**src/rtl/alu_sched_pkg.sv**
```systemverilog
// Shared types for the two-requester ALU scheduler: op codes, FSM states and
// the registered response bundle. Used by alu_sched and alu_sched_alu.
package alu_sched_pkg;

  localparam int unsigned DATA_W = 32;
  localparam int unsigned N_REQ  = 2;

  typedef enum logic [2:0] {
    OP_AND  = 3'b000,
    OP_ADD  = 3'b001,
    OP_SUB  = 3'b010,
    OP_SLT  = 3'b011,
    OP_SRL  = 3'b100,
    OP_SRA  = 3'b101,
    OP_SLL  = 3'b110,
    OP_RSVD = 3'b111
  } op_e;

  typedef enum logic [1:0] {
    ST_IDLE = 2'd0,
    ST_EXEC = 2'd1,
    ST_RESP = 2'd2
  } state_e;

  typedef struct packed {
    logic              id;
    logic [DATA_W-1:0] z;
    logic              zero;
    logic              equal;
    logic              overflow;
    logic              err;
  } rsp_t;

endpackage

```
**src/rtl/alu_sched_alu.sv**
```systemverilog
// Purely combinational 32-bit ALU shared by both requesters. The reserved
// op code yields a zero result with every flag cleared and err raised.
module alu_sched_alu
  import alu_sched_pkg::*;
(
  input  op_e               op_i,
  input  logic [DATA_W-1:0] x_i,
  input  logic [DATA_W-1:0] y_i,
  output logic [DATA_W-1:0] z_o,
  output logic              zero_o,
  output logic              equal_o,
  output logic              overflow_o,
  output logic              err_o
);

  logic [DATA_W-1:0] sum;
  logic [DATA_W-1:0] diff;
  logic [4:0]        shamt;

  assign sum   = x_i + y_i;
  assign diff  = x_i - y_i;
  assign shamt = y_i[4:0];

  // Result select, signed-overflow detection and flag generation
  always_comb begin
    z_o        = '0;
    overflow_o = 1'b0;
    err_o      = 1'b0;
    case (op_i)
      OP_AND: z_o = x_i & y_i;
      OP_ADD: begin
        z_o        = sum;
        overflow_o = (x_i[31] == y_i[31]) && (sum[31] != x_i[31]);
      end
      OP_SUB: begin
        z_o        = diff;
        overflow_o = (x_i[31] != y_i[31]) && (diff[31] != x_i[31]);
      end
      OP_SLT: z_o = {31'd0, ($signed(x_i) < $signed(y_i))};
      OP_SRL: z_o = x_i >> shamt;
      OP_SRA: z_o = $unsigned($signed(x_i) >>> shamt);
      OP_SLL: z_o = x_i << shamt;
      default: err_o = 1'b1;
    endcase
    zero_o  = !err_o && (z_o == '0);
    equal_o = !err_o && (x_i == y_i);
  end

endmodule

```
**src/rtl/alu_sched.sv**
```systemverilog
// Two-requester scheduler around one shared ALU: IDLE -> EXEC -> RESP.
// Grant is fixed priority (requester 0 first) unless ALU_SCHED_RR_EN is
// defined, which enables round-robin arbitration with a last-grant register.
module alu_sched
  import alu_sched_pkg::*;
#(
  parameter int CNT_W = 16
) (
  input  logic                  clk,
  input  logic                  n_rst,
  input  logic [1:0]            req_valid,
  output logic [1:0]            req_ready,
  input  logic [1:0][31:0]      req_x,
  input  logic [1:0][31:0]      req_y,
  input  logic [1:0][2:0]       req_op,
  output logic                  rsp_valid,
  input  logic                  rsp_ready,
  output logic                  rsp_id,
  output logic [31:0]           rsp_z,
  output logic                  rsp_zero,
  output logic                  rsp_equal,
  output logic                  rsp_overflow,
  output logic                  rsp_err,
  output logic                  busy,
  output logic [1:0][CNT_W-1:0] done_cnt
);

  state_e                  state_q, state_d;
  logic                    grant;
  logic                    accept;
  logic                    rsp_fire;
  logic [31:0]             opx_q, opy_q;
  logic [2:0]              opc_q;
  logic                    opid_q;
  rsp_t                    rsp_q;
  rsp_t                    alu_res;
  logic [1:0][CNT_W-1:0]   cnt_q, cnt_d;

`ifdef ALU_SCHED_RR_EN
  logic last_q;

  // Round-robin: on contention favour whoever was not served last
  always_comb begin
    if (req_valid == 2'b11) grant = ~last_q;
    else                    grant = ~req_valid[0];
  end

  // Remember the winner of each accepted request
  always_ff @(posedge clk or negedge n_rst) begin
    if (!n_rst)      last_q <= 1'b1;
    else if (accept) last_q <= grant;
  end
`else
  // Fixed priority: requester 0 wins whenever it is asking
  always_comb begin
    grant = ~req_valid[0];
  end
`endif

  // Ready only toward the granted, valid requester while idle and out of reset
  always_comb begin
    req_ready = 2'b00;
    if (state_q == ST_IDLE && n_rst) req_ready[grant] = req_valid[grant];
  end

  assign accept    = |(req_valid & req_ready);
  assign rsp_valid = (state_q == ST_RESP);
  assign rsp_fire  = rsp_valid && rsp_ready;
  assign busy      = (state_q != ST_IDLE);

  // FSM state register
  always_ff @(posedge clk or negedge n_rst) begin
    if (!n_rst) state_q <= ST_IDLE;
    else        state_q <= state_d;
  end

  // FSM next state: one transaction in flight, EXEC always lasts one cycle
  always_comb begin
    state_d = state_q;
    case (state_q)
      ST_IDLE: if (accept)    state_d = ST_EXEC;
      ST_EXEC:                state_d = ST_RESP;
      ST_RESP: if (rsp_ready) state_d = ST_IDLE;
      default:                state_d = ST_IDLE;
    endcase
  end

  // Operand capture on accept; later input changes are ignored
  always_ff @(posedge clk or negedge n_rst) begin
    if (!n_rst) begin
      opx_q  <= '0;
      opy_q  <= '0;
      opc_q  <= '0;
      opid_q <= 1'b0;
    end else if (accept) begin
      opx_q  <= req_x[grant];
      opy_q  <= req_y[grant];
      opc_q  <= req_op[grant];
      opid_q <= grant;
    end
  end

  alu_sched_alu u_alu (
    .op_i       (op_e'(opc_q)),
    .x_i        (opx_q),
    .y_i        (opy_q),
    .z_o        (alu_res.z),
    .zero_o     (alu_res.zero),
    .equal_o    (alu_res.equal),
    .overflow_o (alu_res.overflow),
    .err_o      (alu_res.err)
  );
  assign alu_res.id = opid_q;

  // Result register loaded on the edge leaving EXEC, held through RESP
  always_ff @(posedge clk or negedge n_rst) begin
    if (!n_rst)                  rsp_q <= '0;
    else if (state_q == ST_EXEC) rsp_q <= alu_res;
  end

  assign rsp_id       = rsp_q.id;
  assign rsp_z        = rsp_q.z;
  assign rsp_zero     = rsp_q.zero;
  assign rsp_equal    = rsp_q.equal;
  assign rsp_overflow = rsp_q.overflow;
  assign rsp_err      = rsp_q.err;

  // Saturating per-requester completion counters
  always_comb begin
    cnt_d = cnt_q;
    for (int i = 0; i < 2; i++) begin
      if (rsp_fire && (rsp_q.id == 1'(i)) && (cnt_q[i] != {CNT_W{1'b1}}))
        cnt_d[i] = cnt_q[i] + CNT_W'(1);
    end
  end

  // Counter state register
  always_ff @(posedge clk or negedge n_rst) begin
    if (!n_rst) cnt_q <= '0;
    else        cnt_q <= cnt_d;
  end

  assign done_cnt = cnt_q;

endmodule

```
**config.mk**
```make
export PLATFORM = ihp-sg13g2
export DESIGN_NAME = alu_sched
export DESIGN_NICKNAME = d
export VERILOG_FILES = /design/src/rtl/alu_sched_pkg.sv /design/src/rtl/alu_sched_alu.sv /design/src/rtl/alu_sched.sv
export SDC_FILE = /design/constraint.sdc
export NUM_CORES = 1
export LEC_CHECK = 0
export BUFFER_PORTS_ARGS = -buffer_cell sg13g2_buf_4
export CORE_ASPECT_RATIO = 1.2
export CORE_MARGIN = 17
export CORE_UTILIZATION = 55
export DETAILED_ROUTE_END_ITERATION = 16
export HOLD_SLACK_MARGIN = 0.15
export PLACE_DENSITY = 0.78
export SLEW_MARGIN = 20
export SYNTH_ARGS = -nofsm -noshare
export SYNTH_HDL_FRONTEND = slang
export SYNTH_HIERARCHICAL = 1
export SYNTH_SLANG_ARGS = --single-unit
```
**constraint.sdc**
```tcl
create_clock -name clk -period 7.5 [get_ports clk]
set_input_delay 0.375 -clock clk [delete_from_list [all_inputs] [get_ports clk]]
set_output_delay 0.375 -clock clk [all_outputs]
set_load 0.01 [all_outputs]
```
**ihp-sg13g2_excerpts/config.mk**
```make
# From ihp-sg13g2/config.mk (excerpt)
# The design's config.mk overrides what is set with ?=.
export DONT_USE_CELLS += \
sg13g2_lgcp_1 \
sg13g2_sighold \
sg13g2_slgcp_1 \
sg13g2_dfrbp_2
export CORE_MARGIN ?= 17.5
export PLACE_DENSITY ?= 0.65
export MIN_ROUTING_LAYER    ?= Metal2
export MAX_ROUTING_LAYER    ?= Metal5
```
**ihp-sg13g2_excerpts/tech.lef**
```lef
# From ihp-sg13g2/lef/sg13g2_tech.lef (excerpt)
LAYER Metal2
  TYPE ROUTING ;
  DIRECTION VERTICAL ;
  PITCH 0.48 ;
  WIDTH 0.20 ;
END Metal2
LAYER Metal3
  TYPE ROUTING ;
  DIRECTION HORIZONTAL ;
  PITCH 0.42 ;
  WIDTH 0.20 ;
END Metal3
LAYER Metal4
  TYPE ROUTING ;
  DIRECTION VERTICAL ;
  PITCH 0.48 ;
  WIDTH 0.20 ;
END Metal4
LAYER Metal5
  TYPE ROUTING ;
  DIRECTION HORIZONTAL ;
  PITCH 0.42 ;
  WIDTH 0.20 ;
END Metal5
# From ihp-sg13g2/lef/sg13g2_stdcell.lef (excerpt)
SITE CoreSite
  CLASS CORE ;
  SIZE 0.48 BY 3.78 ;
END CoreSite
```
**ihp-sg13g2_excerpts/setRC.tcl**
```tcl
# From ihp-sg13g2/setRC.tcl (excerpt)
# kohm/um and pF/um, for estimates until the routed wires are extracted.
set_layer_rc -layer Metal2 -resistance 2.53519E-03 -capacitance 1.69121E-04
set_layer_rc -layer Metal3 -resistance 1.54329E-03 -capacitance 1.82832E-04
set_layer_rc -layer Metal4 -resistance 6.31424E-04 -capacitance 1.66454E-04
set_layer_rc -layer Metal5 -resistance 6.84051E-04 -capacitance 8.57431E-05
set_wire_rc -signal -resistance 2.07259E-03 -capacitance 1.73072E-04
set_wire_rc -clock -resistance 2.48603E-03 -capacitance 1.44812E-04
```
**ihp-sg13g2_excerpts/cells.lib**
```liberty
/* An excerpt, not the whole library; the values are those that the flow read. Cells: for some kinds
   of gate, the type with the most total area after synthesis. Some cells of the worst setup path
   after synthesis are included. Delay tables are given for some arcs of that path, cut to the rows
   and columns near its slews and loads. Where several tables fit an arc's edges, the slowest sets
   its delay; tables that set no delay on this path are left out. Further tables are examples, with
   their first few index points only. Other cells, attributes and tables are omitted. */
/* ihp-sg13g2/lib/sg13g2_stdcell_typ_1p20V_25C.lib */
library (sg13g2_stdcell_typ_1p20V_25C) {
  delay_model : table_lookup;
  capacitive_load_unit (1,pf);
  leakage_power_unit : "1pW";
  time_unit : "1ns";
  voltage_unit : "1V";
  nom_temperature : 25;
  nom_voltage : 1.2;
  operating_conditions (sg13g2_stdcell_typ_1p20V_25C) {
    process : 1;
    temperature : 25;
    voltage : 1.2;
  }
  power_lut_template (POWER_7x7ds1) {
    variable_1 : input_transition_time;
    variable_2 : total_output_net_capacitance;
  }
  lu_table_template (TIMING_DELAY_7x7ds1) {
    variable_1 : input_net_transition;
    variable_2 : total_output_net_capacitance;
  }
  power_lut_template (passive_POWER_7x1ds1) {
    variable_1 : input_transition_time;
  }
  cell (sg13g2_a221oi_1) {
    area : 14.5152;
    pin (Y) {
      direction : "output";
      function : "!((A1*A2)+(B1*B2)+C1)";
      timing () {
        related_pin : "A1";
        timing_sense : negative_unate;
        timing_type : combinational;
        when : "(A2 * B1 * !B2 * !C1)";
        cell_rise (TIMING_DELAY_7x7ds1) {
          index_1 ("0.0186, 0.0966, 0.174");
          index_2 ("0.001, 0.0234");
          values ( \
            "0.10679, 0.30735", \
            "0.135137, 0.3378", \
            "0.154811, 0.360753" \
          );
        }
      }
    }
    pin (A1) {
      direction : "input";
      capacitance : 0.00296655;
    }
    pin (A2) {
      direction : "input";
      capacitance : 0.00300247;
    }
    pin (B1) {
      direction : "input";
      capacitance : 0.00292453;
    }
    pin (B2) {
      direction : "input";
      capacitance : 0.00302059;
    }
    pin (C1) {
      direction : "input";
      capacitance : 0.0028559;
    }
  }
  cell (sg13g2_buf_4) {
    area : 14.5152;
    pin (X) {
      direction : "output";
      function : "A";
      timing () {
        related_pin : "A";
        timing_sense : positive_unate;
        timing_type : combinational;
        cell_fall (TIMING_DELAY_7x7ds1) {
          index_1 ("0.0186, 0.0966, 0.174");
          index_2 ("0.001, 0.0936");
          values ( \
            "0.0624446, 0.126646", \
            "0.0998451, 0.165055", \
            "0.124525, 0.191821" \
          );
        }
      }
    }
    pin (A) {
      direction : "input";
      capacitance : 0.00370215;
    }
  }
  cell (sg13g2_dfrbpq_1) {
    area : 48.9888;
    cell_leakage_power : 510.516;
    pin (Q) {
      direction : "output";
      function : "IQ";
    }
    pin (CLK) {
      direction : "input";
      capacitance : 0.00276968;
      internal_power () {
        rise_power (passive_POWER_7x1ds1) {
          index_1 ("0.0186, 0.0966, 0.174");
          values ( \
            "0.0110468, 0.0106605, 0.0106869" \
          );
        }
      }
    }
    pin (D) {
      direction : "input";
      capacitance : 0.00141962;
    }
    pin (RESET_B) {
      direction : "input";
      capacitance : 0.00508666;
    }
    ff (IQ,IQN) {
      clear : "RESET_B'";
      clocked_on : "CLK";
      next_state : "D";
    }
  }
  cell (sg13g2_mux2_1) {
    area : 18.144;
    cell_leakage_power : 246.339;
    pin (X) {
      direction : "output";
      function : "(!S*A0)+(S*A1)";
      timing () {
        related_pin : "S";
        timing_sense : negative_unate;
        timing_type : combinational;
        when : "(A0 * !A1)";
        cell_fall (TIMING_DELAY_7x7ds1) {
          index_1 ("0.0186, 0.0966");
          index_2 ("0.001, 0.0234");
          values ( \
            "0.138607, 0.204684", \
            "0.171992, 0.237997" \
          );
        }
      }
      internal_power () {
        related_pin : "S";
        rise_power (POWER_7x7ds1) {
          index_1 ("0.0186, 0.0966, 0.174");
          index_2 ("0.001, 0.0234, 0.039");
          values ( \
            "0.00907677, 0.00945737, 0.00948487", \
            "0.00898543, 0.00934673, 0.00940513", \
            "0.00895423, 0.00924473, 0.00930633" \
          );
        }
      }
    }
    pin (A0) {
      direction : "input";
      capacitance : 0.00278055;
    }
    pin (A1) {
      direction : "input";
      capacitance : 0.00288461;
    }
    pin (S) {
      direction : "input";
      capacitance : 0.00505031;
    }
  }
  cell (sg13g2_o21ai_1) {
    area : 9.072;
    cell_leakage_power : 126.64;
    pin (Y) {
      direction : "output";
      function : "!((A1+A2)*B1)";
    }
    pin (A1) {
      direction : "input";
      capacitance : 0.00337155;
    }
    pin (A2) {
      direction : "input";
      capacitance : 0.0033406;
    }
    pin (B1) {
      direction : "input";
      capacitance : 0.00320963;
    }
  }
  cell (sg13g2_or4_1) {
    area : 14.5152;
    pin (X) {
      direction : "output";
      function : "(A+B+C+D)";
      timing () {
        related_pin : "B";
        timing_sense : positive_unate;
        timing_type : combinational;
        cell_fall (TIMING_DELAY_7x7ds1) {
          index_1 ("0.0186, 0.0966");
          index_2 ("0.001, 0.0234, 0.039");
          values ( \
            "0.181325, 0.268258, 0.309495", \
            "0.207851, 0.294941, 0.336359" \
          );
        }
      }
    }
    pin (A) {
      direction : "input";
      capacitance : 0.00258785;
    }
    pin (B) {
      direction : "input";
      capacitance : 0.00249715;
    }
    pin (C) {
      direction : "input";
      capacitance : 0.00246439;
    }
    pin (D) {
      direction : "input";
      capacitance : 0.00238229;
    }
  }
}
```
### Word-level counts from Yosys, hierarchy flattened

Index checks and enable logic that the tools add are counted.

| word-level totals | value |
|---|---|
| register bits | 139 |
| input bits | 139 |

| cells by class | value |
|---|---|
| order comparisons | 3 |
| shift operators | 3 |
| reduce and logical (&&, ||, !) cells | 18 |
| multiplexer cells | 17 |
| equal/unequal tests | 17 |
| add/subtract/negate cells | 4 |
| bitwise logic cells | 5 |

Operators by type and width:

| operator | count |
|---|---|
| $pmux W32 S7 | 1 |
| $mux W32 | 4 |
| $add A16 B1 Y16 const B | 2 |
| $add A32 B32 Y32 | 1 |
| $and A32 B32 Y32 | 1 |
| $eq A32 B32 Y1 | 1 |
| $logic_not A32 Y1 | 1 |
| $lt A32 B32 Y1 | 1 |
| $ne A16 B16 Y1 const B | 2 |
| $shl A32 B5 Y32 | 1 |
| $shr A32 B5 Y32 | 1 |
| $sshr A32 B5 Y32 | 1 |
| $sub A32 B32 Y32 | 1 |
| $logic_and A1 B1 Y1 | 11 |
| $eq A3 B3 Y1 const B | 3 |
| $reduce_or A7 Y1 | 1 |
| $eq A3 B2 Y1 const B | 2 |
| $mux W2 | 3 |
| $mux W3 | 2 |
| $pmux W2 S3 | 1 |
| $and A2 B2 Y2 | 2 |
| $mux W1 | 4 |
| $eq A3 B1 Y1 const B | 1 |
| $logic_not A3 Y1 | 1 |
| other kinds (15) | 18 |

### Depth between registers and ports, before layout

| logic depth | value |
|---|---|
| depth in word-level cells | 11 |
| depth in mapped cells | 19 |
| mapped depth without buffers | 14 |

### Cells and area by module

Netlist, hierarchy kept.

By module, submodules not included:

| module | cells an instance | times used | area each (um^2) |
|---|---|---|---|
| alu_sched_alu | 1632 | 1 | 17460.2 |
| alu_sched | 462 | 1 | 11416.2 |

### Least setup slack after synthesis

Ideal clock, no wire load.

| path | value |
|---|---|
| path kind | register to register |
| from | register opy_q[2] |
| to | register rsp_q (netlist bit rsp_zero) |
| arrival time | 2.330 ns |
| period minus slack after synthesis | 2.449 ns |
| data required time | 7.381 ns |
| path slack | 5.051 ns |
| stages on the path, launching flop included | 19 |
| cells stage by stage | dfrbpq_1 buf_8 inv_2 buf_8 a221oi_1 nor4_2 or4_1 buf_4 a221oi_1 buf_4 mux2_1 nor3_1 nand4_1 nor4_1 nand4_1 nor4_2 nand4_1 nor4_2 mux2_1 |

RTL lines:

| what | RTL line | text |
|---|---|---|
| start: declaration | alu_sched.sv:32 | `logic [31:0] opx_q, opy_q;` |
| start signal: assignment | alu_sched.sv:97 | `opy_q <= req_y[grant];` |
| end signal: assignment | alu_sched.sv:118 | `else if (state_q == ST_EXEC) rsp_q <= alu_res;` |
| end: declaration | alu_sched.sv:35 | `rsp_t rsp_q;` |

### The excerpt's cells in the synthesized netlist

Instances and area:

| library cell | count | area of all instances (um^2) |
|---|---|---|
| dfrbpq_1 | 139 | 6809.4 |
| mux2_1 | 306 | 5552.1 |
| o21ai_1 | 157 | 1424.3 |
| a221oi_1 | 54 | 783.8 |
| buf_4 | 36 | 522.5 |
| or4_1 | 7 | 101.6 |
| types not in the excerpt (32) | 1395 | 13682.6 |
| all cells | 2094 | 28876.4 |

### Worst setup path after synthesis, arc by arc

Ideal clock, no wire load.

| launch | value |
|---|---|
| path kind | register to register |
| launch clock arrival | 0.0000 ns |

Arcs:

| library cell | timing arc | transitions | input transition (ns) | output load (pF) | arc delay (ns) | output arrival (ns) |
|---|---|---|---|---|---|---|
| dfrbpq_1 | CLK to Q | rise to rise | 0.0000 | 0.0116 | 0.1783 | 0.1783 |
| buf_8 | A to X | rise to rise | 0.0580 | 0.0119 | 0.0792 | 0.2575 |
| inv_2 | A to Y | rise to fall | 0.0215 | 0.0084 | 0.0269 | 0.2844 |
| buf_8 | A to X | fall to fall | 0.0195 | 0.0416 | 0.0778 | 0.3622 |
| a221oi_1 | A1 to Y | fall to rise | 0.0310 | 0.0115 | 0.2052 | 0.5674 |
| nor4_2 | D to Y | rise to fall | 0.2111 | 0.0107 | 0.0859 | 0.6533 |
| or4_1 | B to X | fall to fall | 0.0609 | 0.0036 | 0.2056 | 0.8589 |
| buf_4 | A to X | fall to fall | 0.0439 | 0.0171 | 0.0858 | 0.9446 |
| a221oi_1 | B1 to Y | fall to rise | 0.0289 | 0.0039 | 0.1246 | 1.0693 |
| buf_4 | A to X | rise to rise | 0.1182 | 0.0228 | 0.1391 | 1.2084 |
| mux2_1 | S to X | rise to fall | 0.0437 | 0.0030 | 0.1554 | 1.3638 |
| nor3_1 | A to Y | fall to rise | 0.0358 | 0.0058 | 0.1253 | 1.4890 |
| nand4_1 | A to Y | rise to fall | 0.1150 | 0.0030 | 0.1042 | 1.5933 |
| nor4_1 | C to Y | fall to rise | 0.0882 | 0.0031 | 0.1446 | 1.7379 |
| nand4_1 | C to Y | rise to fall | 0.1216 | 0.0054 | 0.1465 | 1.8844 |
| nor4_2 | D to Y | fall to rise | 0.1135 | 0.0031 | 0.1034 | 1.9878 |
| nand4_1 | B to Y | rise to fall | 0.0990 | 0.0054 | 0.1335 | 2.1213 |
| nor4_2 | D to Y | fall to rise | 0.1032 | 0.0029 | 0.0998 | 2.2212 |
| mux2_1 | A1 to X | rise to rise | 0.0982 | 0.0014 | 0.1087 | 2.3299 |

| at the end point | value |
|---|---|
| arrival time | 2.3299 ns |
| data required time | 7.3813 ns |
| path slack | 5.0514 ns |

==> reports/results.ini <==
[worst_setup_path]
timing.setup.critical_path_class = register to register
rrSetupSlack_ps = 3730
timing.critical_path.fanout_max = 8
timing.rr.end = rsp_zero
setup.worst_path.start = opy_q[0]
worst-r2r-cell-count = 18
crit_path_arrival_time_ps = 4050
startpoint_of_the_worst_slack_reg_to_reg_timing_path = opy_q[0]
worst-endpoint-required_ps = 7780
timing.critical_path.to_type = register
cp-start-kind = register

[power]
leakage_nw = 1380
fin_total_pwr_mw = 6.76
power_density_nw_per_um2 = 207
peakVddDrop_mv = 4.10

[clock_network]
clock_root_buffer = buf_8
cts-buffers-inserted = 49
worst_skew_pair.late_latency_ps = 390
tritoncts_clock_tree = built
tritoncts_num_sinks = 139
max-clock-path-buffers = 3
htree_levels = 5
clk_pin_slew_worst_paths_ps = 30

[grt]
global_route.usage.total_pct = 14.7
first_global_vias = 16600
maximum_number_of_pins_on_one_net_before_global_route_repair = 17
grt_pass1_wl_mm = 119
grt_antenna_before_repair = 0
globalRouteOverflowTotal = 0

[sta]
final.min_clock_period_ps = 3770
finalSetupTns_ps = 0
worst_clock_skew_ps = 22.7
timing.slew.headroom_pct = 71.3
max_clock_freq_mhz = 265
fanout_violations = 1
transition_at_the_pin_with_the_smallest_max_transition_slack_ps = 719
worst_slack_ps = 3730
final_hold_viol_count = 0
setup_repair_after_global_routing_missed_its_margin = no
finalSetupViolations = 0
final_max_slew_viol_count = 0
finalCritPeriodShare_pct = 50.3

[cells_and_area]
insertedDiodeCount = 0
final_nets = 2460
fillCellCount = 2665
syn_to_final_growth_pct = 13.3
layoutNonFillerInstCount = 2330
design_area_um2 = 32700
drive_above_1_share_pct = 12.3

[job]
cap_violations = 0

[floorplanning]
floorplan.die.width_um = 243
cell_rows = 65
core_area_um2 = 51300
nWellTaps = 0
die_h_um = 285
dieArea_um2 = 69300
pin_count = 212
initial_utilization_pct = 56.3

[yosys]
synth.avg_cell_area_um2 = 13.8
synthesis.area_um2 = 28900
ys_ff_latch = 139
synth.net_count = 2233
synthesis_warnings = 4
synth.yosys.seq_area_share_pct = 23.6
post_synth_inst_count = 2094
cell_variety_after_synth = 38

[placed_design]
post-dp-hpwl_mm = 64.3
place_worst_setup_slack_ps = 3840
placed_cells_incl_taps = 2268
port_buffers = 211
placed_cell_areas_um2 = 31100
gp_congestion = 0.624

[min_path]
min_to = opid_q
worstHoldPathCells = 3
hold_path.startpoint = req_valid[1]
holdCritPathClass = primary input to register

[run_status]
status = complete, but fails checks
violations = max-fanout violations

[routing]
drt_drc_violations_left = 0
routed_wire_length_per_instance_um = 33.8
post_drt_via_cell_ratio = 7.42
routed_wl_mm = 78.8
initialDrtViolationCount = 1831
detailed_routing_iterations_pass_1 = 5
ant_nets = 0
route.vias.total = 17300

==> cell type report <==
type	count	area, um2	share of cell area (%)
clock buffer	49	1500	4.60
clock inverter	11	59.9	0.183
timing repair buffer	435	4710	14.4
multi-input combinational	1628	19300	58.9
inverter	68	374	1.14
sequential	139	6810	20.8
==> power breakdown <==
group | switching, mW | internal (mW)
sequential | 0.181 | 1.35
combinational | 2.52 | 1.79
clock | 0.285 | 0.637
total | 2.98 | 3.77
==> sequential cells by signal, indices dropped and copies added (netlist names) <==
register      cells
done_cnt         32
opc_q             3
opid_q            1
opx_q            32
opy_q            32
rsp_equal         1
rsp_err           1
rsp_id            1
rsp_overflow      1
rsp_z            32
rsp_zero          1
state_q           2
==> critical path: stages (launching register included) <==
cell and delay [ps]:
dfrbpq_1 220, buf_1 230, buf_1 260, buf_1 240
buf_1 310, mux2_1 240, a22oi_1 90, nand2_1 130
mux2_1 150, o21ai_1 90, a22oi_1 140, nor4_1 210
nand4_1 150, nor4_1 390, nand4_1 250, nor4_2 160
nand4_1 180, nor4_2 120, mux2_1 120
==> through the flow <==
stage | util (%) | hold WS, ps
final | 63.8 | 197
after detailed placement | 60.6 | 289
after global routing | 63.8 | 152
after global placement | 60.6 | 287
after floorplan | - | 267
after CTS | 63.7 | 151
==> worst max-delay path by stage <==
stage,endpoint
2_1_floorplan,rsp_zero
3_3_place_gp,rsp_zero
3_5_place_dp,rsp_zero
4_1_cts,rsp_zero
5_1_grt,rsp_zero
6_report,rsp_zero
==> cell usage after synthesis <==
master | count | area [um2]
mux2_1 | 306 | 5550
nor2_1 | 163 | 1180
nand2_1 | 162 | 1180
o21ai_1 | 157 | 1420
buf_1 | 147 | 1070
dfrbpq_1 | 139 | 6810
a21oi_1 | 130 | 1180
nand3_1 | 76 | 689
nor3_1 | 73 | 662
inv_1 | 66 | 359
buf_2 | 65 | 590
nand2b_1 | 55 | 499
a221oi_1 | 54 | 784
and2_1 | 54 | 490
nand4_1 | 49 | 533
nor2b_1 | 43 | 390
xnor2_1 | 43 | 624
a22oi_1 | 42 | 456
a21o_1 | 38 | 483
buf_4 | 36 | 523
mux4_1 | 32 | 1220
nor4_1 | 30 | 327
or2_1 | 27 | 245
xor2_1 | 20 | 290
and3_1 | 15 | 191
nand3b_1 | 12 | 152
buf_8 | 11 | 259
and4_1 | 8 | 116
nor4_2 | 7 | 152
or3_1 | 7 | 88.9
or4_1 | 7 | 102
nor3_2 | 5 | 81.6
nand2_2 | 4 | 43.5
nand2b_2 | 4 | 58.1
a21oi_2 | 2 | 29.0
inv_2 | 2 | 14.5
nor2_2 | 2 | 21.8
and3_2 | 1 | 12.7
==> metal layers <==
| metal | track usage (%) | vias to the layer above | share of wire, % | routed length (um) |
|---|---|---|---|---|
| Metal5 | 0 | - | 0.49 | 387 |
| Metal1 | - | 8007 | - | - |
| Metal2 | 35.1 | 7937 | 44 | 34600 |
| Metal4 | 2.79 | 55 | 13 | 10300 |
| Metal3 | 22.3 | 1289 | 42 | 33500 |
==> layout by cell type (no fill, tap or decap), types with 73 or more instances in the layout <==
| cell | count |
|---|---|
| nand3_1 | 76 |
| a21oi_1 | 130 |
| o21ai_1 | 157 |
| mux2_1 | 306 |
| buf_4 | 211 |
| buf_1 | 222 |
| dfrbpq_1 | 139 |
| nor3_1 | 73 |
| inv_1 | 77 |
| nor2_1 | 163 |
| nand2_1 | 162 |
==> kinds of logic after synthesis <==
group	share of synthesized area, %
buffers and inverters	9.74
AOI/OAI and AO/OA	15.1
muxes	23.4
xor gates and xnor gates	3.17
DFF	23.6
and+or+nand+nor	25.0
==> timing repair <==
action	CTS	global route
hold endpoints to repair	1	4
resized for setup	0	0
setup buffers	0	0
hold buffers	1	1
No activity file was read; power rests on OpenSTA's default activity.
